==> src/rtl/pcnt_pkg.sv <==
// Shared encodings for the parametrised up/down counter and its one-shot controller.
// Pure declarations: no latency, no flow control.
package pcnt_pkg;

  typedef enum logic [1:0] {
    MODE_WRAP    = 2'b00,
    MODE_SAT     = 2'b01,
    MODE_ONESHOT = 2'b10,
    MODE_HOLD    = 2'b11
  } mode_e;

  typedef enum logic [1:0] {
    IDLE = 2'b00,
    RUN  = 2'b01,
    DONE = 2'b10
  } os_state_e;

endpackage

==> src/rtl/pcnt_if.sv <==
// Control/data bundle of one counter stage: loads, direction, mode and compare in; count and flags out.
// Wires only; the counter itself has no handshake and never stalls.
interface pcnt_if #(
  parameter int WIDTH = 8
);
  import pcnt_pkg::*;

  logic             load;
  logic             en;
  logic             ci;
  logic             up;
  mode_e            mode;
  logic [WIDTH-1:0] d;
  logic [WIDTH-1:0] cmp;
  logic [WIDTH-1:0] q;
  logic             co;
  logic             match;
  logic             done;

  modport master (
    output load, en, ci, up, mode, d, cmp,
    input  q, co, match, done
  );

  modport slave (
    input  load, en, ci, up, mode, d, cmp,
    output q, co, match, done
  );

endinterface

==> src/rtl/pcnt_fsm.sv <==
// One-shot controller: IDLE until loaded, RUN while counting, DONE after a step taken at terminal count.
// State and done update on the clock edge (1 cycle); no backpressure, mode change forces IDLE.
module pcnt_fsm
  import pcnt_pkg::*;
(
  input  logic  clk,
  input  logic  mr,
  input  mode_e mode,
  input  logic  load,
  input  logic  step,
  input  logic  at_tc,
  output logic  run,
  output logic  done
);

  os_state_e state, state_nxt;

  always_ff @(posedge clk or negedge mr) begin
    if (!mr) state <= IDLE;
    else     state <= state_nxt;
  end

  // Load outranks the DONE transition so a reload on the terminal step keeps RUN.
  always_comb begin
    state_nxt = state;
    if (mode != MODE_ONESHOT) begin
      state_nxt = IDLE;
    end else if (!load) begin
      state_nxt = RUN;
    end else begin
      case (state)
        IDLE:    state_nxt = IDLE;
        RUN:     if (step && at_tc) state_nxt = DONE;
        DONE:    state_nxt = DONE;
        default: state_nxt = IDLE;
      endcase
    end
  end

  assign run  = (state == RUN);
  assign done = (state == DONE);

endmodule

==> src/rtl/pcnt_updown.sv <==
// Parametrised up/down counter with wrap/saturate/one-shot/hold modes, compare match and cascade carry.
// Load and count take effect on the next edge (1 cycle); co/match are combinational; never stalls.
module pcnt_updown
  import pcnt_pkg::*;
#(
  parameter int WIDTH = 8,
  parameter int MOD   = 2**WIDTH
) (
  input  logic clk,
  input  logic mr,
  pcnt_if.slave bus
);

  localparam logic [WIDTH-1:0] QMAX   = WIDTH'(MOD - 1);
  localparam logic [WIDTH:0]   QMAX_X = (WIDTH+1)'(MOD - 1);

  logic [WIDTH-1:0] q_r, q_nxt, tc, q_step, wrap_val, d_clamped;
  logic             at_tc, step, run, done;

  assign tc        = bus.up ? QMAX : '0;
  assign at_tc     = (q_r == tc);
  assign step      = bus.en & bus.ci;
  assign q_step    = bus.up ? (q_r + WIDTH'(1)) : (q_r - WIDTH'(1));
  // Explicit wrap target so a non-power-of-two modulus never relies on overflow.
  assign wrap_val  = bus.up ? '0 : QMAX;
  assign d_clamped = ({1'b0, bus.d} > QMAX_X) ? QMAX : bus.d;

  always_comb begin
    q_nxt = q_r;
    if (!bus.load) begin
      q_nxt = d_clamped;
    end else if (step) begin
      case (bus.mode)
        MODE_WRAP:    q_nxt = at_tc ? wrap_val : q_step;
        MODE_SAT:     q_nxt = at_tc ? q_r : q_step;
        MODE_ONESHOT: if (run && !at_tc) q_nxt = q_step;
        MODE_HOLD:    q_nxt = q_r;
        default:      q_nxt = q_r;
      endcase
    end
  end

  always_ff @(posedge clk or negedge mr) begin
    if (!mr) q_r <= '0;
    else     q_r <= q_nxt;
  end

  pcnt_fsm u_fsm (
    .clk   (clk),
    .mr    (mr),
    .mode  (bus.mode),
    .load  (bus.load),
    .step  (step),
    .at_tc (at_tc),
    .run   (run),
    .done  (done)
  );

  assign bus.q     = q_r;
  assign bus.match = (q_r == bus.cmp);
  assign bus.done  = done;
  assign bus.co    = step & at_tc & (bus.mode != MODE_HOLD)
                   & !((bus.mode == MODE_ONESHOT) && !run);

endmodule
==> src/flat_wrapper.sv <==
// flat-port wrapper written by rule: the top's interface ports become plain ports
module pcnt_updown_flat import pcnt_pkg::*;
#(
  parameter int WIDTH = 8,
  parameter int MOD   = 2**WIDTH
)
  (clk, mr, bus_load, bus_en, bus_ci, bus_up, bus_mode, bus_d, bus_cmp, bus_q, bus_co, bus_match, bus_done);
  pcnt_if #(.WIDTH(WIDTH)) bus_i ();
  input  logic clk;
  input  logic mr;
  input wire logic [$bits(bus_i.load)-1:0] bus_load;
  input wire logic [$bits(bus_i.en)-1:0] bus_en;
  input wire logic [$bits(bus_i.ci)-1:0] bus_ci;
  input wire logic [$bits(bus_i.up)-1:0] bus_up;
  input wire logic [$bits(bus_i.mode)-1:0] bus_mode;
  input wire logic [$bits(bus_i.d)-1:0] bus_d;
  input wire logic [$bits(bus_i.cmp)-1:0] bus_cmp;
  output wire logic [$bits(bus_i.q)-1:0] bus_q;
  output wire logic [$bits(bus_i.co)-1:0] bus_co;
  output wire logic [$bits(bus_i.match)-1:0] bus_match;
  output wire logic [$bits(bus_i.done)-1:0] bus_done;
  assign bus_i.load = bus_load;
  assign bus_i.en = bus_en;
  assign bus_i.ci = bus_ci;
  assign bus_i.up = bus_up;
  assign bus_i.mode = bus_mode;
  assign bus_i.d = bus_d;
  assign bus_i.cmp = bus_cmp;
  assign bus_q = bus_i.q;
  assign bus_co = bus_i.co;
  assign bus_match = bus_i.match;
  assign bus_done = bus_i.done;
  pcnt_updown #(.WIDTH(WIDTH), .MOD(MOD)) u_core (.clk(clk), .mr(mr), .bus(bus_i));
endmodule
==> config.mk <==
export PLATFORM = ihp-sg13g2
export DESIGN_NAME = pcnt_updown_flat
export DESIGN_NICKNAME = d
export VERILOG_FILES = /design/src/rtl/pcnt_pkg.sv /design/src/rtl/pcnt_if.sv /design/src/rtl/pcnt_fsm.sv /design/src/rtl/pcnt_updown.sv /design/src/flat_wrapper.sv
export SDC_FILE = /design/constraint.sdc
export NUM_CORES = 1
export LEC_CHECK = 0
export ABC_AREA = 1
export BUFFER_PORTS_ARGS = -buffer_cell sg13g2_buf_4
export CORE_ASPECT_RATIO = 1.2
export CORE_MARGIN = 20
export CORE_UTILIZATION = 30
export CTS_CLUSTER_DIAMETER = 200
export DETAILED_ROUTE_END_ITERATION = 8
export PLACE_DENSITY = 0.61
export SYNTH_ARGS = -nofsm -noshare
export SYNTH_HDL_FRONTEND = slang
export SYNTH_SLANG_ARGS = --single-unit
==> constraint.sdc <==
create_clock -name clk -period 3.3 [get_ports clk]
set_input_delay 0.66 -clock clk [delete_from_list [all_inputs] [get_ports clk]]
set_output_delay 0.66 -clock clk [all_outputs]
set_load 0.01 [all_outputs]
==> flow_summary.yaml, run 1 <==
outcome:
  status: "finished clean"
critical_path:
  cp_num_cells: 10
  arrival_ns: 1.80
  cpPeakStageDelay_ns: 0.23
  reg2reg_slack_ns: 1.89
  crit_path_top_delay_cell: "buf_1"
  crit_buf_inv: 3
  r2r_end: "u_core.bus.q[0]"
  critPathRequiredTime_ns: 2.64
  worstSetupEndpoint: "bus_co"
  path_cells: "buf_4, buf_1, nor2_1, nor2_1, nand2_1, nor2_1, nand3_1, nand2b_1, nor2_1, buf_4"
  cp-start-kind: "input pin"
  path_class: "input pin to primary output"
  cp-end-kind: "primary output"
  rr_worst_depth: 13
  r2r_start: "u_core.bus.q[3]"
  crit_top_cell: "nor2_1"
  critPathLaunch: "bus_up"
  path_delay_family: "simple AND/OR/NAND/NOR gates"
  crit_fanout: 8
timing:
  maxSlewHeadroom_pct: 89.7
  max_freq_ghz: 0.407
  drv_fanout: 0
  worst_slew_pin_slew_ns: 0.259
  finalSetupTns_ns: 0
  fin_ws_ns: 0.841
  rsz0062_at_grt: "false"
  min_period_over_period_pct: 74.5
  hold_viol_final: 0
  min_period_ns: 2.46
  skew_ns: 0.00334
  drv_slew: 0
  timing.final.setup_violations: 0
grt:
  gr-usage-all-layers_pct: 4.21
  first_global_vias: 943
  grt_max_degree: 9
  grt_pass1_wl_mm: 5.96
  antenna_found_initial: 0
  grt.overflow.total: 0
logic_synthesis:
  synth_fp_nets: 159
  synthesis.area_sq_um: 1650
  synth_area_leader_cell: "dfrbpq_1"
  synth_ff_type: "dfrbpq_1"
  synth_top_area_share_pct: 29.8
  synth_area_leaders: "dfrbpq_1 30%, nand2_1 15%, xnor2_1 12%"
  ys_seq_elements: 10
  ys_types: 20
  synth_most_common_cell: "nand2_1"
  ys_warn_count: 1
  syn_area_per_cell_sq_um: 12.2
  synthTopCellsByCount: "34 x nand2_1, 15 x nor2_1, 14 x xnor2_1"
  syn_inst: 135
  ys_seq_area_share_pct: 29.8
pwr:
  p_total_uw: 396
  p_per_area_nw_per_um2: 184
  irDropWorstVdd_v: 0.00225
  leakagePower_nw: 194
placed_design:
  port_buffers: 34
  place_worst_setup_slack_ns: 0.853
  dp.cells: 171
  gp_congestion: 0.474
  dp_hpwl_mm: 3.18
clocking:
  cts-root-buf: "buf_4"
  clockBufferDepth: 2
  htreeDepth: 1
  postCtsSetupBuffers: 0
  path_clk_slew_ns: 0.04
  numCtsBuffers: 3
  ctsHoldBuffers: 0
  tritoncts: "built"
  cts-resized-gates: 0
  clk_latency_ns: 0.17
  numClockSinks: 10
floorplan:
  tapCellCount: 0
  die_y_microns: 121
  rows: 20
  ioPinCount: 35
  core_sq_um: 5080
  die-area_sq_um: 13000
  initial_core_util_pct: 32.4
  die_w_microns: 108
route:
  viasPerCell: 5.37
  vias: 935
  drt_iter0_markers: 47
  drt.antenna.violating_nets: 0
  drt_first_pass_iters: 3
  postRouteWirelength_mm: 3.78
  wl_per_cell_microns: 21.7
  drc_errors: 0
finish:
  area_delta_synth_final_pct: 31.1
  final_cell_count_no_fill: 174
  antenna_cells: 0
  drive_gt1_share_pct: 23.6
  nets: 200
job:
  drv_cap: 0
worst_hold_path:
  hold_path.class: "flop to flop"
report_power, final:
group / internal [mW] / total (mW) / switching [mW]
clock network: 0.0334 / 0.0604 / 0.0269
logic: 0.0691 / 0.132 / 0.0632
registers: 0.184 / 0.203 / 0.0194
placed cells by master (no fill, tap or decap), drive strengths merged:
master and n:
nor4 1, nor2 16, and2 1, o21ai 12, xor2 5, xnor2 14, buf 41, nand2 35
nor2b 6, a21oi 4, inv 15, nand3 12, dfrbpq 10, nand2b 1, nand4 1
sequential cells by signal, indices dropped and copies added, names as in the netlist:
signal	cells
u_core.bus.q	8
u_core.u_fsm.state	2
area by class of cell:
cell class              instances  area, sq um
fillers                       335         2920
repair buffers                 38          523
multi-input cells             108         1000
flip-flops and latches         10          490
clock buffers                   3         43.5
inverters                      15         99.8
how the worst min path moves through the flow:
stage	startpoint	end	slack (ns)	cells after the start
4_1_cts	u_core.bus.q[7]	u_core.bus.q[7]	0.36	2
3_5_place_dp	u_core.bus.q[7]	u_core.bus.q[7]	0.35	2
2_1_floorplan	u_core.bus.q[7]	u_core.bus.q[7]	0.33	2
6_report	u_core.bus.q[7]	u_core.bus.q[7]	0.35	2
5_1_grt	u_core.bus.q[7]	u_core.bus.q[7]	0.37	2
3_3_place_gp	u_core.bus.q[7]	u_core.bus.q[7]	0.35	2
per-layer routing:
layer / global-route usage, % / vias to the layer above / wire, microns
Metal1: - / 516 / -
Metal2: 11.6 / 404 / 2090
Metal3: 5.94 / 15 / 1600
Metal4: 0 / 0 / 96
Metal5: 0 / - / 0
logic make-up (layout without fill, tap and decap cells):
group	after synthesis	count (layout)	synth area share, %
AND/OR/NAND/NOR	73	73	35.3
XOR/XNOR	19	19	16.8
buffers and inverters	17	56	9.37
AO/OA/AOI/OAI	16	16	8.82
flip-flops	10	10	29.8
per-stage QoR:
stage | utilization (%) | hold WS, ns | instance area, sq um
2_1_floorplan | - | 0.332 | 1650
3_3_place_gp | 41.6 | 0.347 | 2110
3_5_place_dp | 41.6 | 0.349 | 2110
4_1_cts | 42.5 | 0.365 | 2160
5_1_grt | 42.5 | 0.373 | 2160
6_report | 42.5 | 0.353 | 2160
worst reg2reg max path, stage by stage, from the launching register on:
cell      delay, ns
dfrbpq_1       0.25
inv_1          0.08
nor2_1         0.06
nor2_1         0.12
nand2_1        0.08
nor2_1         0.06
nand3_1        0.14
nand2_1        0.06
nand2_1        0.05
nand3_1        0.08
nand2_2        0.15
inv_4          0.06
nand2_1        0.05
nand3_1        0.04
Power figures use the tool's default switching activity.
==> run 2: changes to the inputs <==
==> constraint.sdc (replaced) <==
create_clock -name clk -period 2.3 [get_ports clk]
set_input_delay 0.46 -clock clk [delete_from_list [all_inputs] [get_ports clk]]
set_output_delay 0.46 -clock clk [all_outputs]
set_load 0.01 [all_outputs]
==> run 2 against run 1 <==
  * Cell count did not move
  * Combinational power rose by 43%
  * Highest routed layer unchanged
  * Power rose by 43%
  * Largest power group unchanged
  * Clock-buffer cell count is the same
  * Largest cell class unchanged
  * Core utilization unchanged
==> flow_summary.yaml, run 2 (synthesis gave the netlist of run 1 again) <==
timing:
  worst_slew_pin_slew_ns: 0.185
  min_period_ns: 1.85
  finalSetupTns_ns: 0
  maxSlewHeadroom_pct: 92.6
  drv_slew: 0
  rsz0062_at_grt: "false"
  hold_viol_final: 0
  skew_ns: 0.00197
  min_period_over_period_pct: 80.3
  drv_fanout: 0
  max_freq_ghz: 0.541
  timing.final.setup_violations: 0
critical_path:
  arrival_ns: 1.39
  crit_fanout: 7
  path_delay_family: "simple AND/OR/NAND/NOR gates"
  rr_worst_depth: 12
  path_class: "input pin to primary output"
  cpPeakStageDelay_ns: 0.14
  cp-end-kind: "primary output"
  path_cells: "buf_4, buf_1, xor2_1, nor2_1, nand3_1, nand2b_1, nor2_1, buf_4"
  crit_buf_inv: 3
  cp-start-kind: "input pin"
  critPathRequiredTime_ns: 1.84
  cp_num_cells: 8
  crit_path_top_delay_cell: "nand3_1"
route:
  postRouteWirelength_mm: 3.74
  viasPerCell: 5.12
  wl_metal2_mm: 2.05
  drc_errors: 0
  wl_metal3_mm: 1.51
  drt_iter0_markers: 48
  drt_first_pass_iters: 4
  vias: 891
  wl_per_cell_microns: 21.5
  drt.antenna.violating_nets: 0
  metal4_length_microns: 182
placed_design:
  gp_congestion: 0.474
  port_buffers: 34
  dp_hpwl_mm: 3.24
clocking:
  clk_latency_ns: 0.17
  cts-resized-gates: 0
  numClockSinks: 10
  htreeDepth: 1
  postCtsSetupBuffers: 0
  ctsHoldBuffers: 0
  tritoncts: "built"
  path_clk_slew_ns: 0.04
  numCtsBuffers: 3
  cts-root-buf: "buf_4"
  clockBufferDepth: 2
grt:
  gr-usage-all-layers_pct: 4.26
  grt.overflow.total: 0
  grt_max_degree: 9
  antenna_found_initial: 0
  grt_pass1_wl_mm: 6.04
  first_global_vias: 976
worst_hold_path:
  hold_path.class: "flop to flop"
  hold_path_depth: 2
floorplan:
  core_sq_um: 5080
  die_w_microns: 108
  die_y_microns: 121
  tapCellCount: 0
  initial_core_util_pct: 32.4
  ioPinCount: 35
  die-area_sq_um: 13000
  rows: 20
finish:
  final_cell_mix: "37 x buf_4, 34 x nand2_1, 15 x nor2_1"
  final_common_cell: "buf_4"
  nets: 200
  area_delta_synth_final_pct: 31.1
  antenna_cells: 0
  largest_register_ffs: 8
  drive_gt1_share_pct: 23.6
  fin_util_pct: 42.5
pwr:
  irDropWorstVdd_v: 0.00129
  power_switching_share_pct: 27.4
  seqPwrFrac_pct: 51.5
  leakagePower_nw: 191
  p_comb_share_pct: 33.3
  power.internal_uw: 411
  pwr-share-clk_pct: 15.1
  switchingPower_uw: 155
  p_per_area_nw_per_um2: 262
job:
  drv_cap: 0
outcome:
  status: "finished clean"
run 2: cell counts in the layout (fill, tap and decap cells not counted):
No cell type changed its count.
run 2: path summary, 6_finish.rpt:
check                                start         endpoint  slack (ns)
min                        u_core.bus.q[7]  u_core.bus.q[7]        0.35
max                                 bus_up           bus_co        0.45
min in group asynchronous               mr  u_core.bus.q[4]        0.49
max in group asynchronous               mr  u_core.bus.q[5]        1.58
max reg2reg                u_core.bus.q[3]  u_core.bus.q[6]        0.98
min reg2reg                u_core.bus.q[7]  u_core.bus.q[7]        0.35
run 2: per-stage QoR:
step | cells | instance area (sq um) | hold slack (ns) | setup WS, ns | total power, mW
floorplan | 135 | 1650 | 0.332 | 0.743 | 0.405
global placement | 171 | 2110 | 0.339 | 0.469 | 0.480
detailed placement | 171 | 2110 | 0.347 | 0.455 | 0.484
CTS | 174 | 2160 | 0.360 | 0.451 | 0.572
global route | 174 | 2160 | 0.379 | 0.323 | 0.603
finish | 174 | 2160 | 0.352 | 0.453 | 0.566
run 2: layer usage:
layer / up-vias / track usage [%] / share of wire, %
Metal1: 513 / - / -
Metal2: 358 / 11.2 / 55
Metal3: 20 / 5.99 / 40
Metal4: 0 / 0.528 / 4.9
Metal5: - / 0 / 0
run 2: cell type report:
class	count	area, sq um
Sequential cell	10	490
Fill cell	343	2920
Inverter	15	99.8
Timing Repair Buffer	38	523
Multi-Input combinational cell	108	1000
Clock buffer	3	43.5
run 2: worst register-to-register path, stage by stage, from the launching register on:
cell and delay, ns:
dfrbpq_1 0.26, inv_1 0.07, nor2_1 0.09, nor2_1 0.07, nand2_1 0.05, nor2_1 0.04, nand3_1 0.06, nand2_1 0.06
nand2_1 0.04, nand3_1 0.14, nor2_1 0.19, nand2_1 0.10, nand3_1 0.05
run 2: power by group through the flow:
stage	registers [mW]	clock network, mW	logic (mW)
after CTS	0.293	0.0888	0.190
after floorplan	0.291	0	0.115
after global routing	0.295	0.0959	0.211
after global placement	0.294	0	0.186
final	0.292	0.0857	0.189
after detailed placement	0.295	0	0.189
==> run 3: changes to the inputs <==
--- a/config.mk
+++ b/config.mk
@@ -5,14 +5,14 @@
 export SDC_FILE = /design/constraint.sdc
 export NUM_CORES = 1
 export LEC_CHECK = 0
-export ABC_AREA = 1
+export ABC_AREA = 0
 export BUFFER_PORTS_ARGS = -buffer_cell sg13g2_buf_4
 export CORE_ASPECT_RATIO = 1.2
 export CORE_MARGIN = 20
 export CORE_UTILIZATION = 30
 export CTS_CLUSTER_DIAMETER = 200
 export DETAILED_ROUTE_END_ITERATION = 8
-export PLACE_DENSITY = 0.61
+export PLACE_DENSITY = 0.6
 export SYNTH_ARGS = -nofsm -noshare
 export SYNTH_HDL_FRONTEND = slang
 export SYNTH_SLANG_ARGS = --single-unit
==> constraint.sdc (replaced) <==
create_clock -name clk -period 1.9 [get_ports clk]
set_input_delay 0.38 -clock clk [delete_from_list [all_inputs] [get_ports clk]]
set_output_delay 0.38 -clock clk [all_outputs]
set_load 0.01 [all_outputs]
==> run 3 against run 2 <==
  * Clock skew decreased by 0.0016 ns
  * Clock-buffer cell count did not move
  * Clock power up 23%
  * First-iteration DRC count decreased by 17%
  * Sequential share of layout area is the same
  * Critical path depth down 3
  * Cell count down 13%
  * Design area unchanged
  * Sequential power grew 16%
  * Largest power group unchanged
==> flow_summary.yaml, run 3 <==
clocking:
  ctsHoldBuffers: 0
  cts-root-buf: "buf_4"
  postCtsSetupBuffers: 0
  path_clk_slew_ns: 0.04
  cts-resized-gates: 0
  htreeDepth: 1
  numCtsBuffers: 3
  clk_latency_ns: 0.17
  clockBufferDepth: 2
  numClockSinks: 10
  tritoncts: "built"
finish:
  final_common_cell: "buf_4"
  antenna_cells: 0
  area_delta_synth_final_pct: 22.1
  fin_area_sq_um: 2160
  drive_gt1_share_pct: 33.6
  final_cell_mix: "37 x buf_4, 10 x nand2_1, 10 x dfrbpq_1"
  largest_register_ffs: 8
  nets: 178
critical_path:
  cp-end-kind: "primary output"
  critPathRequiredTime_ns: 1.52
  rr_worst_depth: 7
  r2r_start: "u_core.bus.q[3]"
  arrival_ns: 1.19
  cp-start-kind: "flop"
  path_class: "flop to primary output"
  critPathLaunch: "u_core.bus.q[3]"
  crit_fanout: 8
route:
  wl_metal3_mm: 1.43
  metal4_length_microns: 81
  viasPerCell: 6.09
  drc_errors: 0
  drt_first_pass_iters: 4
  postRouteWirelength_mm: 3.98
  drt_iter0_markers: 40
  wl_metal2_mm: 2.46
  wl_per_cell_microns: 26.2
  vias: 925
  drt.antenna.violating_nets: 0
  maxUsedRoutingLayer: "Metal4"
floorplan:
  core_sq_um: 5520
  ioPinCount: 35
  rows: 21
  die_w_microns: 110
  initial_core_util_pct: 32.0
  die-area_sq_um: 13700
  tapCellCount: 0
  die_y_microns: 124
timing:
  finalSetupTns_ns: 0
  timing.final.setup_violations: 0
  min_period_ns: 1.57
  maxSlewHeadroom_pct: 92.2
  drv_fanout: 0
  max_freq_ghz: 0.637
  skew_ns: 0.000390
  min_period_over_period_pct: 82.6
  rsz0062_at_grt: "false"
  whs_ns: 0.355
  worst_slew_pin_slew_ns: 0.195
  drv_slew: 0
  hold_viol_final: 0
outcome:
  status: "finished clean"
logic_synthesis:
  ys_warn_count: 1
  synthTopCellsByCount: "10 x dfrbpq_1, 10 x nand2_1, 9 x and2_1, 9 x nand3_1, 8 x xnor2_1"
  syn_inst: 114
  ys_seq_area_share_pct: 27.7
  synth_area_leaders: "dfrbpq_1 28%, xnor2_1 6.6%, buf_8 5.3%"
  synthesis.area_sq_um: 1770
  synth_top_area_share_pct: 27.7
  synth_area_leader_cell: "dfrbpq_1"
  ys_types: 30
  synth_ff_type: "dfrbpq_1"
  synth_fp_nets: 138
  ys_seq_elements: 10
  syn_area_per_cell_sq_um: 15.5
placed_design:
  port_buffers: 34
  place_area_sq_um: 2110
  dp_hpwl_mm: 3.32
  gp_congestion: 0.512
grt:
  gr-usage-all-layers_pct: 4.15
  grt_max_degree: 9
  first_global_vias: 946
  antenna_found_initial: 0
  grt_pass1_wl_mm: 6.24
  grt.overflow.total: 0
pwr:
  irDropWorstVdd_v: 0.00233
  p_per_area_nw_per_um2: 289
  p_total_uw: 624
  leakagePower_nw: 221
worst_hold_path:
  hold_path_depth: 2
  hold_path.class: "input pin to flop"
  min_from: "bus_mode[0]"
job:
  drv_cap: 0
[run 3: changes by cell type in the layout (fill, tap and decap cells not counted), sizes merged, moves of 5 or more]
cell	before	now
and2	1	9
a22oi	0	5
o21ai	12	0
nand4	1	6
nand2	35	10
nor2	16	7
or4	0	5
inv	15	3
buf	41	46
mux2	0	5
xnor2	14	8
[run 3: metal layers]
metal | vias to the layer above | global-route usage (%)
Metal3 | 22 | 5.18
Metal2 | 406 | 12.4
Metal4 | 0 | 0
Metal1 | 497 | -
Metal5 | - | 0
[run 3: metrics by stage]
| step | util [%] | cells | setup slack (ns) |
|---|---|---|---|
| 4_1_cts | 39.0 | 152 | 0.323 |
| 2_1_floorplan | - | 114 | 0.531 |
| 3_3_place_gp | 38.3 | 149 | 0.397 |
| 3_5_place_dp | 38.3 | 149 | 0.393 |
| 6_report | 39.0 | 152 | 0.331 |
| 5_1_grt | 39.0 | 152 | 0.252 |
[run 3: critical path: stages, from the launching register on]
cell and delay, ns:
dfrbpq_1 0.28, and4_2 0.22, mux2_2 0.12, nand4_1 0.18, nor2_1 0.10, buf_4 0.11
[run 3: logic make-up (layout without fill, tap and decap cells)]
family,after synthesis,in the layout,synth area share [%]
mux,5,5,5.44
buf+inv,11,49,13.0
flops,10,10,27.7
simple gates,66,66,38.6
xor+xnor,10,10,8.21
compound gates,12,12,6.97
[run 3: final cells by class]
class,count,area [sq um]
inverter,3,16.3
multi-input combinational,93,1050
timing repair buffer,43,561
fill,368,3370
sequential,10,490
clock buffer,3,43.5
[run 3: power breakdown]
| group | internal [mW] | switching, mW |
|---|---|---|
| Combinational | 0.104 | 0.0760 |
| Sequential | 0.310 | 0.0297 |
| Clock | 0.0579 | 0.0464 |
[run 3: worst paths after layout]
check                                              to  slack, ns
worst max-delay path                           bus_co       0.33
worst min-delay path            u_core.u_fsm.state[1]       0.36
worst max register to register        u_core.bus.q[1]       0.51
worst min register to register  u_core.u_fsm.state[1]       0.36
max in group asynchronous             u_core.bus.q[2]       1.24
min in group asynchronous             u_core.bus.q[6]       0.40
